--- config.mk ---
export PLATFORM = asap7
export DESIGN_NAME = dds_sweep_ctrl_flat
export DESIGN_NICKNAME = d
export VERILOG_FILES = /design/src/rtl/dds_sweep_ctrl_if.sv /design/src/rtl/dds_sweep_ctrl.sv /design/src/flat_wrapper.sv
export SDC_FILE = /design/constraint.sdc
export NUM_CORES = 1
export LEC_CHECK = 0
export ABC_AREA = 1
export BUFFER_PORTS_ARGS = -buffer_cell BUFx2_ASAP7_75t_R
export CORE_MARGIN = 0.75
export CORE_UTILIZATION = 25
export CORNER = WC
export CTS_CLUSTER_DIAMETER = 25
export DETAILED_ROUTE_END_ITERATION = 10
export GPL_TIMING_DRIVEN = 0
export HOLD_SLACK_MARGIN = 8.0
export PLACE_DENSITY = 0.41
export SYNTH_ARGS = -nofsm -noshare
export SYNTH_HDL_FRONTEND = slang
export SYNTH_SLANG_ARGS = --single-unit
--- constraint.sdc ---
# times in ps, capacitances in fF
create_clock -name clk -period 1035 [get_ports clk]
set_input_delay 51.75 -clock clk [delete_from_list [all_inputs] [get_ports clk]]
set_output_delay 51.75 -clock clk [all_outputs]
set_load 5 [all_outputs]
--- src/rtl/dds_sweep_ctrl_if.sv ---
// Request/status bundle between a sweep requester (master) and dds_sweep_ctrl (slave).
interface dds_sweep_ctrl_if #(
    parameter int unsigned FTW_W   = 24,
    parameter int unsigned DWELL_W = 16
);
    logic               start;
    logic               abort;
    logic               mode;
    logic [FTW_W-1:0]   f_start;
    logic [FTW_W-1:0]   f_stop;
    logic [FTW_W-1:0]   f_step;
    logic [DWELL_W-1:0] dwell;
    logic [FTW_W-1:0]   ftw_out;
    logic               ftw_valid;
    logic               dds_en;
    logic               busy;
    logic               done;

    modport master (
        output start, abort, mode, f_start, f_stop, f_step, dwell,
        input  ftw_out, ftw_valid, dds_en, busy, done
    );

    modport slave (
        input  start, abort, mode, f_start, f_stop, f_step, dwell,
        output ftw_out, ftw_valid, dds_en, busy, done
    );
endinterface

--- src/rtl/dds_sweep_ctrl.sv ---
// DDS frequency-sweep sequencer: steps the tuning word from f_start to f_stop,
// holding each point for a programmable dwell, single-shot or sawtooth.
module dds_sweep_ctrl #(
    parameter int unsigned FTW_W   = 24,
    parameter int unsigned DWELL_W = 16
) (
    input  logic            clk,
    input  logic            rst,
    dds_sweep_ctrl_if.slave sweep
);
    typedef enum logic [2:0] {IDLE, LOAD, DWELL, STEP, FIN} state_t;

    state_t             state;
    logic [FTW_W-1:0]   s_start;
    logic [FTW_W-1:0]   s_stop;
    logic [FTW_W-1:0]   s_step;
    logic [DWELL_W-1:0] s_nm1;
    logic               s_mode;
    logic [DWELL_W-1:0] cnt;
    logic               last_q;
    logic [FTW_W-1:0]   ftw_q;
    logic               valid_q;
    logic               en_q;
    logic               busy_q;
    logic               done_q;

    logic [FTW_W:0]     sum_c;
    logic               step_last_c;
    logic               load_last_c;
    logic               single_c;
    state_t             expire_c;

    // Next point computed one bit wider so a carry out clamps to f_stop instead of wrapping.
    assign sum_c       = {1'b0, ftw_q} + {1'b0, s_step};
    assign step_last_c = sum_c[FTW_W] || (sum_c >= {1'b0, s_stop});
    assign load_last_c = (s_step == '0) || (s_start >= s_stop);
    assign single_c    = (s_nm1 == '0);
    assign expire_c    = s_mode ? LOAD : FIN;

    // LOAD/STEP/FIN each occupy the final cycle of the previous point so updates stay N apart.
    always_ff @(posedge clk or negedge rst) begin
        if (!rst) begin
            state   <= IDLE;
            s_start <= '0;
            s_stop  <= '0;
            s_step  <= '0;
            s_nm1   <= '0;
            s_mode  <= 1'b0;
            cnt     <= '0;
            last_q  <= 1'b0;
            ftw_q   <= '0;
            valid_q <= 1'b0;
            en_q    <= 1'b0;
            busy_q  <= 1'b0;
            done_q  <= 1'b0;
        end else begin
            valid_q <= 1'b0;
            done_q  <= 1'b0;
            if (sweep.abort && (state != IDLE)) begin
                state  <= IDLE;
                en_q   <= 1'b0;
                busy_q <= 1'b0;
            end else begin
                case (state)
                    IDLE: begin
                        // The done cycle is itself IDLE; a new request waits until it has passed.
                        if (sweep.start && !sweep.abort && !done_q) begin
                            s_start <= sweep.f_start;
                            s_stop  <= sweep.f_stop;
                            s_step  <= sweep.f_step;
                            s_mode  <= sweep.mode;
                            s_nm1   <= (sweep.dwell == '0) ? '0 : sweep.dwell - DWELL_W'(1);
                            state   <= LOAD;
                        end
                    end
                    LOAD: begin
                        ftw_q   <= s_start;
                        valid_q <= 1'b1;
                        en_q    <= 1'b1;
                        busy_q  <= 1'b1;
                        last_q  <= load_last_c;
                        cnt     <= s_nm1;
                        state   <= single_c ? (load_last_c ? expire_c : STEP) : DWELL;
                    end
                    DWELL: begin
                        if (cnt <= DWELL_W'(1)) begin
                            cnt   <= '0;
                            state <= last_q ? expire_c : STEP;
                        end else begin
                            cnt <= cnt - DWELL_W'(1);
                        end
                    end
                    STEP: begin
                        ftw_q   <= step_last_c ? s_stop : sum_c[FTW_W-1:0];
                        valid_q <= 1'b1;
                        last_q  <= step_last_c;
                        cnt     <= s_nm1;
                        state   <= single_c ? (step_last_c ? expire_c : STEP) : DWELL;
                    end
                    FIN: begin
                        done_q <= 1'b1;
                        en_q   <= 1'b0;
                        busy_q <= 1'b0;
                        state  <= IDLE;
                    end
                    default: state <= IDLE;
                endcase
            end
        end
    end

    assign sweep.ftw_out   = ftw_q;
    assign sweep.ftw_valid = valid_q;
    assign sweep.dds_en    = en_q;
    assign sweep.busy      = busy_q;
    assign sweep.done      = done_q;
endmodule

--- src/flat_wrapper.sv ---
// flat-port wrapper written by rule: the top's interface ports become plain ports
module dds_sweep_ctrl_flat 
#(
    parameter int unsigned FTW_W   = 24,
    parameter int unsigned DWELL_W = 16
)
  (clk, rst, sweep_start, sweep_abort, sweep_mode, sweep_f_start, sweep_f_stop, sweep_f_step, sweep_dwell, sweep_ftw_out, sweep_ftw_valid, sweep_dds_en, sweep_busy, sweep_done);
  dds_sweep_ctrl_if #(.FTW_W(FTW_W), .DWELL_W(DWELL_W)) sweep_i ();
  input  logic clk;
  input  logic rst;
  input wire logic [$bits(sweep_i.start)-1:0] sweep_start;
  input wire logic [$bits(sweep_i.abort)-1:0] sweep_abort;
  input wire logic [$bits(sweep_i.mode)-1:0] sweep_mode;
  input wire logic [$bits(sweep_i.f_start)-1:0] sweep_f_start;
  input wire logic [$bits(sweep_i.f_stop)-1:0] sweep_f_stop;
  input wire logic [$bits(sweep_i.f_step)-1:0] sweep_f_step;
  input wire logic [$bits(sweep_i.dwell)-1:0] sweep_dwell;
  output wire logic [$bits(sweep_i.ftw_out)-1:0] sweep_ftw_out;
  output wire logic [$bits(sweep_i.ftw_valid)-1:0] sweep_ftw_valid;
  output wire logic [$bits(sweep_i.dds_en)-1:0] sweep_dds_en;
  output wire logic [$bits(sweep_i.busy)-1:0] sweep_busy;
  output wire logic [$bits(sweep_i.done)-1:0] sweep_done;
  assign sweep_i.start = sweep_start;
  assign sweep_i.abort = sweep_abort;
  assign sweep_i.mode = sweep_mode;
  assign sweep_i.f_start = sweep_f_start;
  assign sweep_i.f_stop = sweep_f_stop;
  assign sweep_i.f_step = sweep_f_step;
  assign sweep_i.dwell = sweep_dwell;
  assign sweep_ftw_out = sweep_i.ftw_out;
  assign sweep_ftw_valid = sweep_i.ftw_valid;
  assign sweep_dds_en = sweep_i.dds_en;
  assign sweep_busy = sweep_i.busy;
  assign sweep_done = sweep_i.done;
  dds_sweep_ctrl #(.FTW_W(FTW_W), .DWELL_W(DWELL_W)) u_core (.clk(clk), .rst(rst), .sweep(sweep_i));
endmodule
--- asap7_excerpts/config.mk ---
# From asap7/config.mk (excerpt)
# The design's config.mk overrides what is set with ?=.
export DONT_USE_CELLS          = *x1p*_ASAP7* *xp*_ASAP7*
export DONT_USE_CELLS          += SDF* ICG*
export PLACE_DENSITY ?= 0.60
export MIN_ROUTING_LAYER       ?= M2
export MIN_CLK_ROUTING_LAYER   ?= M4
export MAX_ROUTING_LAYER       ?= M7
--- asap7_excerpts/tech.lef ---
# From asap7/lef/asap7_tech_1x_201209.lef (excerpt)
LAYER M1
  TYPE ROUTING ;
  DIRECTION VERTICAL ;
  PITCH 0.036 ;
  WIDTH 0.018 ;
END M1
LAYER M2
  TYPE ROUTING ;
  DIRECTION HORIZONTAL ;
  WIDTH 0.018 ;
  PITCH 0.045 0.036 ;
END M2
LAYER M3
  TYPE ROUTING ;
  DIRECTION VERTICAL ;
  PITCH 0.036 ;
  WIDTH 0.018 ;
END M3
LAYER M4
  TYPE ROUTING ;
  DIRECTION HORIZONTAL ;
  PITCH 0.048 ;
  WIDTH 0.024 ;
END M4
LAYER M5
  TYPE ROUTING ;
  DIRECTION VERTICAL ;
  PITCH 0.048 ;
  WIDTH 0.024 ;
END M5
LAYER M6
  TYPE ROUTING ;
  DIRECTION HORIZONTAL ;
  PITCH 0.064 ;
  WIDTH 0.032 ;
END M6
LAYER M7
  TYPE ROUTING ;
  DIRECTION VERTICAL ;
  PITCH 0.064 ;
  WIDTH 0.032 ;
  TYPE ROUTING ;
  DIRECTION VERTICAL ;
END M7
# From asap7/lef/asap7sc7p5t_28_R_1x_220121a.lef (excerpt)
SITE asap7sc7p5t
  CLASS CORE ;
  SIZE 0.054 BY 0.270 ;
END asap7sc7p5t
--- asap7_excerpts/setRC.tcl ---
# From asap7/setRC.tcl (excerpt)
# Resistance in kohm and capacitance in fF, per um of wire. Final timing uses extracted values instead.
set_layer_rc -layer M2 -resistance 4.62311E-02 -capacitance 1.84542E-01
set_layer_rc -layer M3 -resistance 3.63251E-02 -capacitance 1.53955E-01
set_layer_rc -layer M4 -resistance 2.03083E-02 -capacitance 1.89434E-01
set_layer_rc -layer M5 -resistance 1.93005E-02 -capacitance 1.71593E-01
set_layer_rc -layer M6 -resistance 1.18619E-02 -capacitance 1.76146E-01
set_layer_rc -layer M7 -resistance 1.25311E-02 -capacitance 1.47030E-01
set_wire_rc -signal -resistance 3.23151E-02 -capacitance 1.73323E-01
set_wire_rc -clock -resistance 5.13971E-02 -capacitance 1.44549E-01
--- asap7_excerpts/cells.lib ---
/* An excerpt, not the whole library; the values are those that the flow read. Cells: for some kinds
   of gate, the type with the most total area after synthesis. Some cells of the worst setup path
   after synthesis are included. Some of that path's arcs have their delay table, with only the
   index points near the path's slews and loads. Further tables are examples, with their first few
   index points only. Units and nominal conditions, the same in each file, are given once.
   Everything else is left out. */
/* asap7/lib/NLDM/asap7sc7p5t_AO_RVT_SS_nldm_211120.lib.gz */
library (asap7sc7p5t_AO_RVT_SS_nldm_211120) {
  delay_model : table_lookup;
  capacitive_load_unit (1,ff);
  leakage_power_unit : "1pW";
  time_unit : "1ps";
  voltage_unit : "1V";
  nom_temperature : 100;
  nom_voltage : 0.63;
  operating_conditions (PVT_0P63V_100C) {
    process : 1;
    temperature : 100;
    voltage : 0.63;
  }
  lu_table_template (delay_template_7x7_x1) {
    variable_1 : input_net_transition;
    variable_2 : total_output_net_capacitance;
  }
  power_lut_template (power_template_7x7_x1) {
    variable_1 : input_transition_time;
    variable_2 : total_output_net_capacitance;
  }
  cell (AOI21x1_ASAP7_75t_R) {
    area : 0.11664;
    leakage_power () {
      value : 1808.77;
    }
    pin (Y) {
      direction : output;
      function : "(!A1 * !B) + (!A2 * !B)";
      max_capacitance : 23.04;
      timing () {
        related_pin : "A2";
        timing_sense : negative_unate;
        timing_type : combinational;
        cell_rise (delay_template_7x7_x1) {
          index_1 ("10, 20, 40");
          index_2 ("0.36, 0.72, 1.44, 2.88");
          values ( \
            "13.9075, 16.2542, 20.8773, 30.0598", \
            "16.424, 18.8221, 23.4439, 32.6812", \
            "19.9613, 22.8421, 28.1972, 37.7186" \
          );
        }
      }
      internal_power () {
        related_pin : "B";
        when : "(!A1 * !A2)";
        rise_power (power_template_7x7_x1) {
          index_1 ("5, 10");
          index_2 ("0.36, 0.72, 1.44");
          values ( \
            "0.200652, 0.203109, 0.205499", \
            "0.197194, 0.198497, 0.201879" \
          );
        }
      }
    }
    pin (A1) {
      direction : input;
      capacitance : 1.02945;
      rise_capacitance : 1.02081;
      fall_capacitance : 1.02945;
    }
    pin (A2) {
      direction : input;
      capacitance : 0.885352;
      rise_capacitance : 0.885352;
      fall_capacitance : 0.883103;
    }
    pin (B) {
      direction : input;
      capacitance : 1.06635;
      rise_capacitance : 1.06635;
      fall_capacitance : 1.06424;
    }
  }
}
/* asap7/lib/NLDM/asap7sc7p5t_INVBUF_RVT_SS_nldm_220122.lib.gz */
library (asap7sc7p5t_INVBUF_RVT_SS_nldm_211120) {
  lu_table_template (delay_template_7x7_x1) {
    variable_1 : input_net_transition;
    variable_2 : total_output_net_capacitance;
  }
  cell (BUFx6f_ASAP7_75t_R) {
    area : 0.1458;
    pin (Y) {
      direction : output;
      function : "A";
      max_capacitance : 184.32;
      timing () {
        related_pin : "A";
        timing_sense : positive_unate;
        timing_type : combinational;
        cell_fall (delay_template_7x7_x1) {
          index_1 ("80, 160");
          index_2 ("2.88, 5.76, 11.52");
          values ( \
            "45.8207, 49.4843, 55.4354", \
            "59.1864, 63.2342, 69.599" \
          );
        }
      }
    }
    pin (A) {
      direction : input;
      capacitance : 1.11924;
      rise_capacitance : 1.11924;
      fall_capacitance : 1.11802;
    }
  }
}
/* asap7/lib/NLDM/asap7sc7p5t_OA_RVT_SS_nldm_211120.lib.gz */
library (asap7sc7p5t_OA_RVT_SS_nldm_211120) {
  lu_table_template (delay_template_7x7_x1) {
    variable_1 : input_net_transition;
    variable_2 : total_output_net_capacitance;
  }
  cell (OAI21x1_ASAP7_75t_R) {
    area : 0.11664;
    leakage_power () {
      value : 1909.21;
    }
    pin (Y) {
      direction : output;
      function : "(!A1 * !A2) + (!B)";
      max_capacitance : 46.08;
      timing () {
        related_pin : "A1";
        timing_sense : negative_unate;
        timing_type : combinational;
        cell_fall (delay_template_7x7_x1) {
          index_1 ("20, 40, 80");
          index_2 ("5.76, 11.52, 23.04");
          values ( \
            "37.0268, 62.2047, 112.372", \
            "42.3568, 67.5714, 117.476", \
            "52.2025, 78.2571, 128.292" \
          );
        }
      }
    }
    pin (A1) {
      direction : input;
      capacitance : 1.02824;
      rise_capacitance : 1.02824;
      fall_capacitance : 1.01848;
    }
    pin (A2) {
      direction : input;
      capacitance : 0.874367;
      rise_capacitance : 0.874367;
      fall_capacitance : 0.872499;
    }
    pin (B) {
      direction : input;
      capacitance : 1.16756;
      rise_capacitance : 1.16664;
      fall_capacitance : 1.16756;
    }
  }
}
/* asap7/lib/NLDM/asap7sc7p5t_SEQ_RVT_SS_nldm_220123.lib */
library (asap7sc7p5t_SEQ_RVT_SS_nldm_220123) {
  power_lut_template (passive_power_template_7x1) {
    variable_1 : input_transition_time;
  }
  cell (DFFASRHQNx1_ASAP7_75t_R) {
    area : 0.37908;
    leakage_power () {
      value : 4004.39;
    }
    pin (QN) {
      direction : output;
      function : "IQN";
      max_capacitance : 46.08;
    }
    pin (CLK) {
      direction : input;
      capacitance : 0.433982;
      rise_capacitance : 0.433982;
      fall_capacitance : 0.433396;
      internal_power () {
        when : "(!D * !RESETN * !SETN * !QN)";
        rise_power (passive_power_template_7x1) {
          index_1 ("5, 10");
          values ( \
            "0.212268, 0.210696" \
          );
        }
      }
    }
    pin (D) {
      direction : input;
      capacitance : 0.527811;
      rise_capacitance : 0.527811;
      fall_capacitance : 0.521693;
    }
    pin (RESETN) {
      direction : input;
      capacitance : 0.704025;
      rise_capacitance : 0.704025;
      fall_capacitance : 0.701066;
    }
    pin (SETN) {
      direction : input;
      capacitance : 1.02641;
      rise_capacitance : 1.02641;
      fall_capacitance : 1.0259;
    }
    ff (IQN,IQNN) {
      clear : "!SETN";
      clocked_on : "CLK";
      next_state : "!D";
      preset : "!RESETN";
    }
  }
}
/* asap7/lib/NLDM/asap7sc7p5t_SIMPLE_RVT_SS_nldm_211120.lib.gz */
library (asap7sc7p5t_SIMPLE_RVT_SS_nldm_211120) {
  lu_table_template (delay_template_7x7_x1) {
    variable_1 : input_net_transition;
    variable_2 : total_output_net_capacitance;
  }
  cell (NAND2x1_ASAP7_75t_R) {
    area : 0.08748;
    leakage_power () {
      value : 1019.9;
    }
    pin (Y) {
      direction : output;
      function : "(!A) + (!B)";
      max_capacitance : 46.08;
      timing () {
        related_pin : "B";
        timing_sense : negative_unate;
        timing_type : combinational;
        cell_rise (delay_template_7x7_x1) {
          index_1 ("20, 40");
          index_2 ("0.72, 1.44");
          values ( \
            "17.548, 22.3197", \
            "23.1055, 29.3877" \
          );
        }
      }
    }
    pin (A) {
      direction : input;
      capacitance : 0.924899;
      rise_capacitance : 0.924899;
      fall_capacitance : 0.89242;
    }
    pin (B) {
      direction : input;
      capacitance : 0.924444;
      rise_capacitance : 0.924352;
      fall_capacitance : 0.924444;
    }
  }
  cell (NOR2x1_ASAP7_75t_R) {
    area : 0.08748;
    leakage_power () {
      value : 1352.53;
    }
    pin (Y) {
      direction : output;
      function : "(!A * !B)";
      max_capacitance : 46.08;
      timing () {
        related_pin : "A";
        timing_sense : negative_unate;
        timing_type : combinational;
        cell_fall (delay_template_7x7_x1) {
          index_1 ("20, 40, 80");
          index_2 ("0.72, 1.44, 2.88");
          values ( \
            "17.4058, 21.118, 28.2535", \
            "23.6587, 28.3449, 35.9602", \
            "32.5823, 38.8807, 49.1963" \
          );
        }
      }
    }
    pin (A) {
      direction : input;
      capacitance : 0.940205;
      rise_capacitance : 0.913092;
      fall_capacitance : 0.940205;
    }
    pin (B) {
      direction : input;
      capacitance : 0.955654;
      rise_capacitance : 0.955654;
      fall_capacitance : 0.953931;
    }
  }
}
# [Cells and area after synthesis, for the excerpt's cell types]
[synth_cell_usage] cell_type="DFFASRHQNx1" count=136 area_um2=51.555
[synth_cell_usage] cell_type="AOI21x1" count=126 area_um2=14.697
[synth_cell_usage] cell_type="NOR2x1" count=152 area_um2=13.297
[synth_cell_usage] cell_type="OAI21x1" count=109 area_um2=12.714
[synth_cell_usage] cell_type="NAND2x1" count=102 area_um2=8.923
[synth_cell_usage] cell_type="BUFx6f" count=6 area_um2=0.875
[synth_cell_usage] cell_type="types not in the excerpt (31)" count=682 area_um2=61.163
[synth_cell_usage] cell_type="total" count=1313 area_um2=163.223

# [Slew, load and delay along the worst setup path after synthesis]
# No wires, ideal clock.
[synth_launch] kind="register -> register" launch_clock_arrival_ps=0.0
[synth_path_arcs] cell_type="DFFASRHQNx1" arc="CLK->QN" edge_in_out="rise->rise" in_slew_ps=0.0 output_load_fF=4.30 cell_delay_ps=106.2 out_arrival_ps=106.2
[synth_path_arcs] cell_type="INVx1" arc="A->Y" edge_in_out="rise->fall" in_slew_ps=81.3 output_load_fF=7.62 cell_delay_ps=70.8 out_arrival_ps=177.0
[synth_path_arcs] cell_type="FAx1" arc="A->CON" edge_in_out="fall->rise" in_slew_ps=87.7 output_load_fF=1.61 cell_delay_ps=61.8 out_arrival_ps=238.8
[synth_path_arcs] cell_type="INVx1" arc="A->Y" edge_in_out="rise->fall" in_slew_ps=87.4 output_load_fF=3.70 cell_delay_ps=50.6 out_arrival_ps=289.4
[synth_path_arcs] cell_type="NAND2x1" arc="A->Y" edge_in_out="fall->rise" in_slew_ps=55.7 output_load_fF=1.84 cell_delay_ps=40.0 out_arrival_ps=329.4
[synth_path_arcs] cell_type="NOR2x1" arc="B->Y" edge_in_out="rise->fall" in_slew_ps=46.1 output_load_fF=0.87 cell_delay_ps=22.9 out_arrival_ps=352.3
[synth_path_arcs] cell_type="OAI21x1" arc="A2->Y" edge_in_out="fall->rise" in_slew_ps=22.2 output_load_fF=3.54 cell_delay_ps=37.5 out_arrival_ps=389.8
[synth_path_arcs] cell_type="NOR2x1" arc="B->Y" edge_in_out="rise->fall" in_slew_ps=62.6 output_load_fF=1.42 cell_delay_ps=31.0 out_arrival_ps=420.7
[synth_path_arcs] cell_type="OAI21x1" arc="A2->Y" edge_in_out="fall->rise" in_slew_ps=30.4 output_load_fF=2.41 cell_delay_ps=32.3 out_arrival_ps=453.1
[synth_path_arcs] cell_type="NAND3x1" arc="A->Y" edge_in_out="rise->fall" in_slew_ps=48.1 output_load_fF=1.81 cell_delay_ps=26.0 out_arrival_ps=479.0
[synth_path_arcs] cell_type="AOI21x1" arc="A2->Y" edge_in_out="fall->rise" in_slew_ps=32.0 output_load_fF=1.94 cell_delay_ps=29.6 out_arrival_ps=508.6
[synth_path_arcs] cell_type="NOR2x1" arc="A->Y" edge_in_out="rise->fall" in_slew_ps=44.1 output_load_fF=1.47 cell_delay_ps=29.6 out_arrival_ps=538.2
[synth_path_arcs] cell_type="NAND2x1" arc="B->Y" edge_in_out="fall->rise" in_slew_ps=29.3 output_load_fF=0.96 cell_delay_ps=21.9 out_arrival_ps=560.1
[synth_path_arcs] cell_type="NOR2x1" arc="B->Y" edge_in_out="rise->fall" in_slew_ps=27.2 output_load_fF=0.89 cell_delay_ps=18.3 out_arrival_ps=578.5
[synth_path_arcs] cell_type="NAND2x1" arc="A->Y" edge_in_out="fall->rise" in_slew_ps=21.7 output_load_fF=2.09 cell_delay_ps=30.0 out_arrival_ps=608.5
[synth_path_arcs] cell_type="OAI21x1" arc="A1->Y" edge_in_out="rise->fall" in_slew_ps=41.2 output_load_fF=7.83 cell_delay_ps=51.7 out_arrival_ps=660.2
[synth_path_arcs] cell_type="BUFx6f" arc="A->Y" edge_in_out="fall->fall" in_slew_ps=80.0 output_load_fF=8.83 cell_delay_ps=52.7 out_arrival_ps=712.9
[synth_path_arcs] cell_type="AOI21x1" arc="A2->Y" edge_in_out="fall->rise" in_slew_ps=24.7 output_load_fF=1.17 cell_delay_ps=22.7 out_arrival_ps=735.6
[synth_path_arcs] cell_type="OAI21x1" arc="B->Y" edge_in_out="rise->fall" in_slew_ps=37.6 output_load_fF=0.88 cell_delay_ps=21.6 out_arrival_ps=757.2
[synth_path_arcs] cell_type="AOI21x1" arc="A2->Y" edge_in_out="fall->rise" in_slew_ps=22.7 output_load_fF=0.53 cell_delay_ps=18.1 out_arrival_ps=775.3
[synth_capture] arrival_time_ps=775.3 required_time_ps=997.3 slack_ps=222.0

==> impl_table.tex <==
\begin{tabular}{lr}
\hline
Metric & Value \\
\hline
\multicolumn{2}{l}{\textbf{Status}} \\
\quad Result of the run & completed \\
\multicolumn{2}{l}{\textbf{Logic synthesis}} \\
\quad Basic-gate share of the synthesized area counting and, or, nand and nor cells & 22.89\% \\
\quad Yosys synthesis warning count & 1 \\
\quad Post-Syn Area & 163.2 sq um \\
\quad Most area-hungry cell type in the Yosys netlist & DFFASRHQNx1 \\
\quad Synthesized-area fraction occupied by adder cells & 1.090\% \\
\quad Top cells by area in the synthesized netlist & DFFASRHQNx1 (32\%), AOI21x1 (9.0\%), NOR2x1 (8.1\%) \\
\quad Dominant combinational cell family by area after synthesis & compound AO/OA/AOI/OAI gates \\
\quad Number of standard cells after synthesis & 1313 \\
\quad Share of the yosys chip area belonging to registers & 31.59\% \\
\quad Flops \& latches, synth & 136 \\
\quad Synth async-reset ratio & 100.0\% \\
\quad Post-synthesis share of cell area spent on xor and xnor gates & 6.289\% \\
\quad Area share of the largest cell type after synthesis & 31.59\% \\
\quad Top FF cell, synth & DFFASRHQNx1 \\
\quad Mean instance size in the synthesized netlist & 0.1243 sq um \\
\quad Share of the synthesized area in compound gates (AO/OA/AOI/OAI) & 29.65\% \\
\quad Count of different cell masters after synthesis & 37 \\
\multicolumn{2}{l}{\textbf{Place}} \\
\quad Number of buffer cells added on primary ports & 120 \\
\quad Detailed placer's ending HPWL & 4053 um \\
\quad Routability congestion estimate & 0.6058 \\
\multicolumn{2}{l}{\textbf{Worst hold path}} \\
\quad Origin of the worst min-delay path & sweep\_f\_stop[7] \\
\quad Worst hold path class & primary input to flip-flop \\
\quad Worst Hold Depth & 4 \\
\multicolumn{2}{l}{\textbf{CTS}} \\
\quad Root cell of the clock tree & BUFx8 \\
\quad Count of clock tree sinks & 136 \\
\quad Insertion delay of the later-clocked pin in the worst-skew pair & 122 ps \\
\quad Count of cells resized by post-cts repair & 0 \\
\quad Clock tree from TritonCTS & built \\
\quad TritonCTS Buffers & 17 \\
\quad Number of buffers inserted by hold repair at cts & 192 \\
\quad Htree depth & 4 \\
\quad Post-CTS clock slew at the launch and capture registers of the worst setup and hold paths & 21 ps \\
\quad Setup Buffers After CTS & 0 \\
\quad Largest buffer count on any clock path & 2 \\
\multicolumn{2}{l}{\textbf{Global routing}} \\
\quad Global-route wire length before repair & 7460 um \\
\quad Combined global-route utilization of all metal layers & 8.601\% \\
\quad Pin count of the biggest net entering global routing & 69 \\
\quad Leftover overflow at the end of global routing & 0 \\
\quad Number of global-route vias before repair & 12470 \\
\multicolumn{2}{l}{\textbf{Critical path}} \\
\quad CP peak stage delay & 138 ps \\
\quad Worst reg2reg setup slack & 111 ps \\
\quad Stages on the worst setup path & 17 \\
\quad Buffers and inverters on the worst path & 2 \\
\quad Crit Path Category & flip-flop to flip-flop \\
\quad Worst r2r src & u\_core.s\_step[0]\$\_DFFE\_PN0P\_ \\
\quad Critical Path, Cell by Cell & NOR2x2 > FAx1 > INVx1 > NAND2x1 > NOR2x1 > OAI21x1 > OAI21x1 > AOI21x1 > XOR2x2 > XOR2x2 > NAND2x1 > NOR2x1 > NAND2x1 > OAI21x1 > BUFx3 > OAI21x1 > AOI21x1 \\
\quad Critical path origin & u\_core.s\_step[0]\$\_DFFE\_PN0P\_ \\
\quad Type of destination of the critical path & flip-flop \\
\quad Peak fanout along the critical path & 10 \\
\quad Delay-heaviest family, CP & compound AO/OA/AOI/OAI gates \\
\quad Most repeated library cell on the critical path & OAI21x1 \\
\quad Worst endpoint required time & 1119 ps \\
\quad Critical R2R Capture & u\_core.sweep.ftw\_out[12]\$\_DFFE\_PN0P\_ \\
\quad Termination of the worst setup path & u\_core.sweep.ftw\_out[12]\$\_DFFE\_PN0P\_ \\
\quad CP arrival & 1008 ps \\
\quad CP startpoint kind & flip-flop \\
\quad CP max stage cell & DFFASRHQNx1 \\
\quad Length in cells of the worst reg-to-reg path & 17 \\
\multicolumn{2}{l}{\textbf{STA}} \\
\quad Period utilisation layout & 89.24\% \\
\quad RSZ-0062 raised after global routing & no \\
\quad Setup Viol. Count Final & 0 \\
\quad Max-slew headroom & 40.65\% \\
\quad Final hold slack & 16.13 ps \\
\quad Final-report max-slew violation count & 0 \\
\quad Achievable Freq & 1083 MHz \\
\quad Setup TNS Final & 0 ps \\
\quad Hold Fails Final Rpt & 0 \\
\quad Transition time of the tightest slew-check pin & 189.9 ps \\
\quad Minimum period implied by the final worst setup slack & 923.6 ps \\
\quad Worst clock skew & 11.51 ps \\
\multicolumn{2}{l}{\textbf{Route}} \\
\quad Wirelength, routed & 5109 um \\
\quad Total vias in the final route & 13410 \\
\quad Post-detailed-route count of antenna-violating nets & 0 \\
\quad Total DRC errors in the routed layout & 0 \\
\quad Iteration count of the initial detailed-routing pass & 4 \\
\quad DR WL/cell & 2.513 um \\
\quad Number of DRC violations after detailed-routing iteration 0 & 234 \\
\quad Average vias per placed instance & 6.595 \\
\multicolumn{2}{l}{\textbf{Floorplan}} \\
\quad Vertical extent of the die & 27.05 um \\
\quad Number of rows in the core area & 94 \\
\quad Number of I/O pins & 121 \\
\quad Core area & 648.3 sq um \\
\quad Initial Util & 25.18\% \\
\quad Die width & 27.05 um \\
\quad Die area & 731.8 sq um \\
\multicolumn{2}{l}{\textbf{Run}} \\
\quad Number of max-cap violations & 0 \\
\multicolumn{2}{l}{\textbf{Layout}} \\
\quad Relative area change from synthesis to final layout & 27.95\% \\
\quad FF+latch area & 51.55 sq um \\
\quad Area occupied by multi-input gates & 97.80 sq um \\
\quad Layout cell share with drive strength beyond 1 & 32.16\% \\
\quad Fill cell count & 3306 \\
\quad Number of nets in the layout & 1878 \\
\quad Diodes inserted & 0 \\
\hline
\end{tabular}
[metal layers]
metal  routed length [um]  global-route usage [%]  vias to the layer above
M1                      -                       -                     5133
M2                   2189                   19.89                     7678
M3                   2612                   18.06                      496
M4                    196                   1.549                      100
M5                    111                   2.182                        0
M6                      0                       0                        0
M7                      0                       0                        -
[final cells by class]
cell class,instances,area share [%]
multi-input combinational,915,46.83
sequential,136,24.69
timing repair buffer,317,11.46
inverter,202,4.280
tap,236,3.295
tie,136,2.848
clock buffer,18,2.639
buffer,59,2.339
clock inverter,14,1.620
[registers in the layout (all words and copies together) (netlist names)]
| signal | cells |
|---|---|
| u_core.s_stop | 24 |
| u_core.cnt | 16 |
| u_core.s_start | 24 |
| u_core.sweep.ftw_out | 24 |
| u_core.sweep.ftw_valid | 1 |
| u_core.state | 3 |
| u_core.sweep.done | 1 |
| u_core.s_step | 24 |
| u_core.sweep.dds_en | 1 |
| u_core.s_mode | 1 |
| u_core.last_q | 1 |
| u_core.s_nm1 | 16 |
[worst min path at each step]
stage / to / slack, ps
after CTS: u_core.s_step[15]$_DFFE_PN0P_ / 8
after detailed placement: u_core.sweep.ftw_valid$_DFF_PN0_ / 61
after floorplan: u_core.cnt[0]$_DFFE_PN0P_ / 24
final: u_core.s_stop[7]$_DFFE_PN0P_ / 16
after global routing: u_core.s_step[3]$_DFFE_PN0P_ / 8
after global placement: u_core.s_nm1[0]$_DFFE_PN0P_ / 77
[worst min-delay path: cells and delay by family]
kind,cells,cell delay (ps)
buffers and inverters,2,53
AO/OA/AOI/OAI,1,26
AND/OR/NAND/NOR,1,25
[metrics by stage]
| step | utilization (%) | cells | cell area, sq um | worst slack (ps) |
|---|---|---|---|---|
| floorplan | - | 1448 | 169.1 | 222.0 |
| global placement | 28.50 | 1804 | 184.8 | 107.3 |
| detailed placement | 28.65 | 1806 | 185.7 | 108.0 |
| CTS | 32.18 | 2030 | 208.6 | 103.3 |
| global route | 32.22 | 2033 | 208.8 | 69.92 |
| finish | 32.22 | 2033 | 208.8 | 111.4 |
[kinds of logic after synthesis]
logic type | count (synthesis)
AND/OR/NAND/NOR | 403
XOR/XNOR | 64
buffers and inverters | 261
AO/OA/AOI/OAI | 435
other | 1
flip-flops | 136
adder cells (fa/ha/maj) | 13
[synth_stat cells, drive strengths merged, types with 3 or more instances]
master / n
MAJ: 12
NAND3: 13
XNOR2: 18
INV: 202
AO22: 12
AO21: 104
AOI22: 13
OAI21: 109
AND2: 31
OR3: 8
AOI211: 3
NOR2: 157
XOR2: 46
OR5: 3
NAND2: 109
BUF: 59
OA211: 4
AO32: 7
AND3: 67
AO221: 3
AOI21: 126
DFFASRHQN: 136
AND5: 4
AND4: 6
OAI22: 15
OA21: 39
[layout by cell type, fill, tap and decap left out, types with 4 or more instances in the layout]
master        instances
AND2x2               31
AND3x1               67
AND4x1                6
AND5x1                4
AO21x1              104
AO22x1               12
AO32x1                7
AOI21x1             126
AOI22x1              13
BUFx16f              16
BUFx2               358
BUFx3                 8
BUFx6f                6
CKINVDCx5p33          4
DFFASRHQNx1         136
INVx1               195
INVx2                 7
MAJx2                12
NAND2x1             102
NAND2x2               7
NAND3x1              13
NOR2x1              152
NOR2x2                5
OA211x2               4
OA21x2               39
OAI21x1             109
OAI22x1              15
OR3x1                 8
TIEHIx1             136
XNOR2x2              18
XOR2x2               46
Power is left out: the tool's default activity adds up to more than one toggle a clock period on the data nets, which glitch-free logic cannot reach.
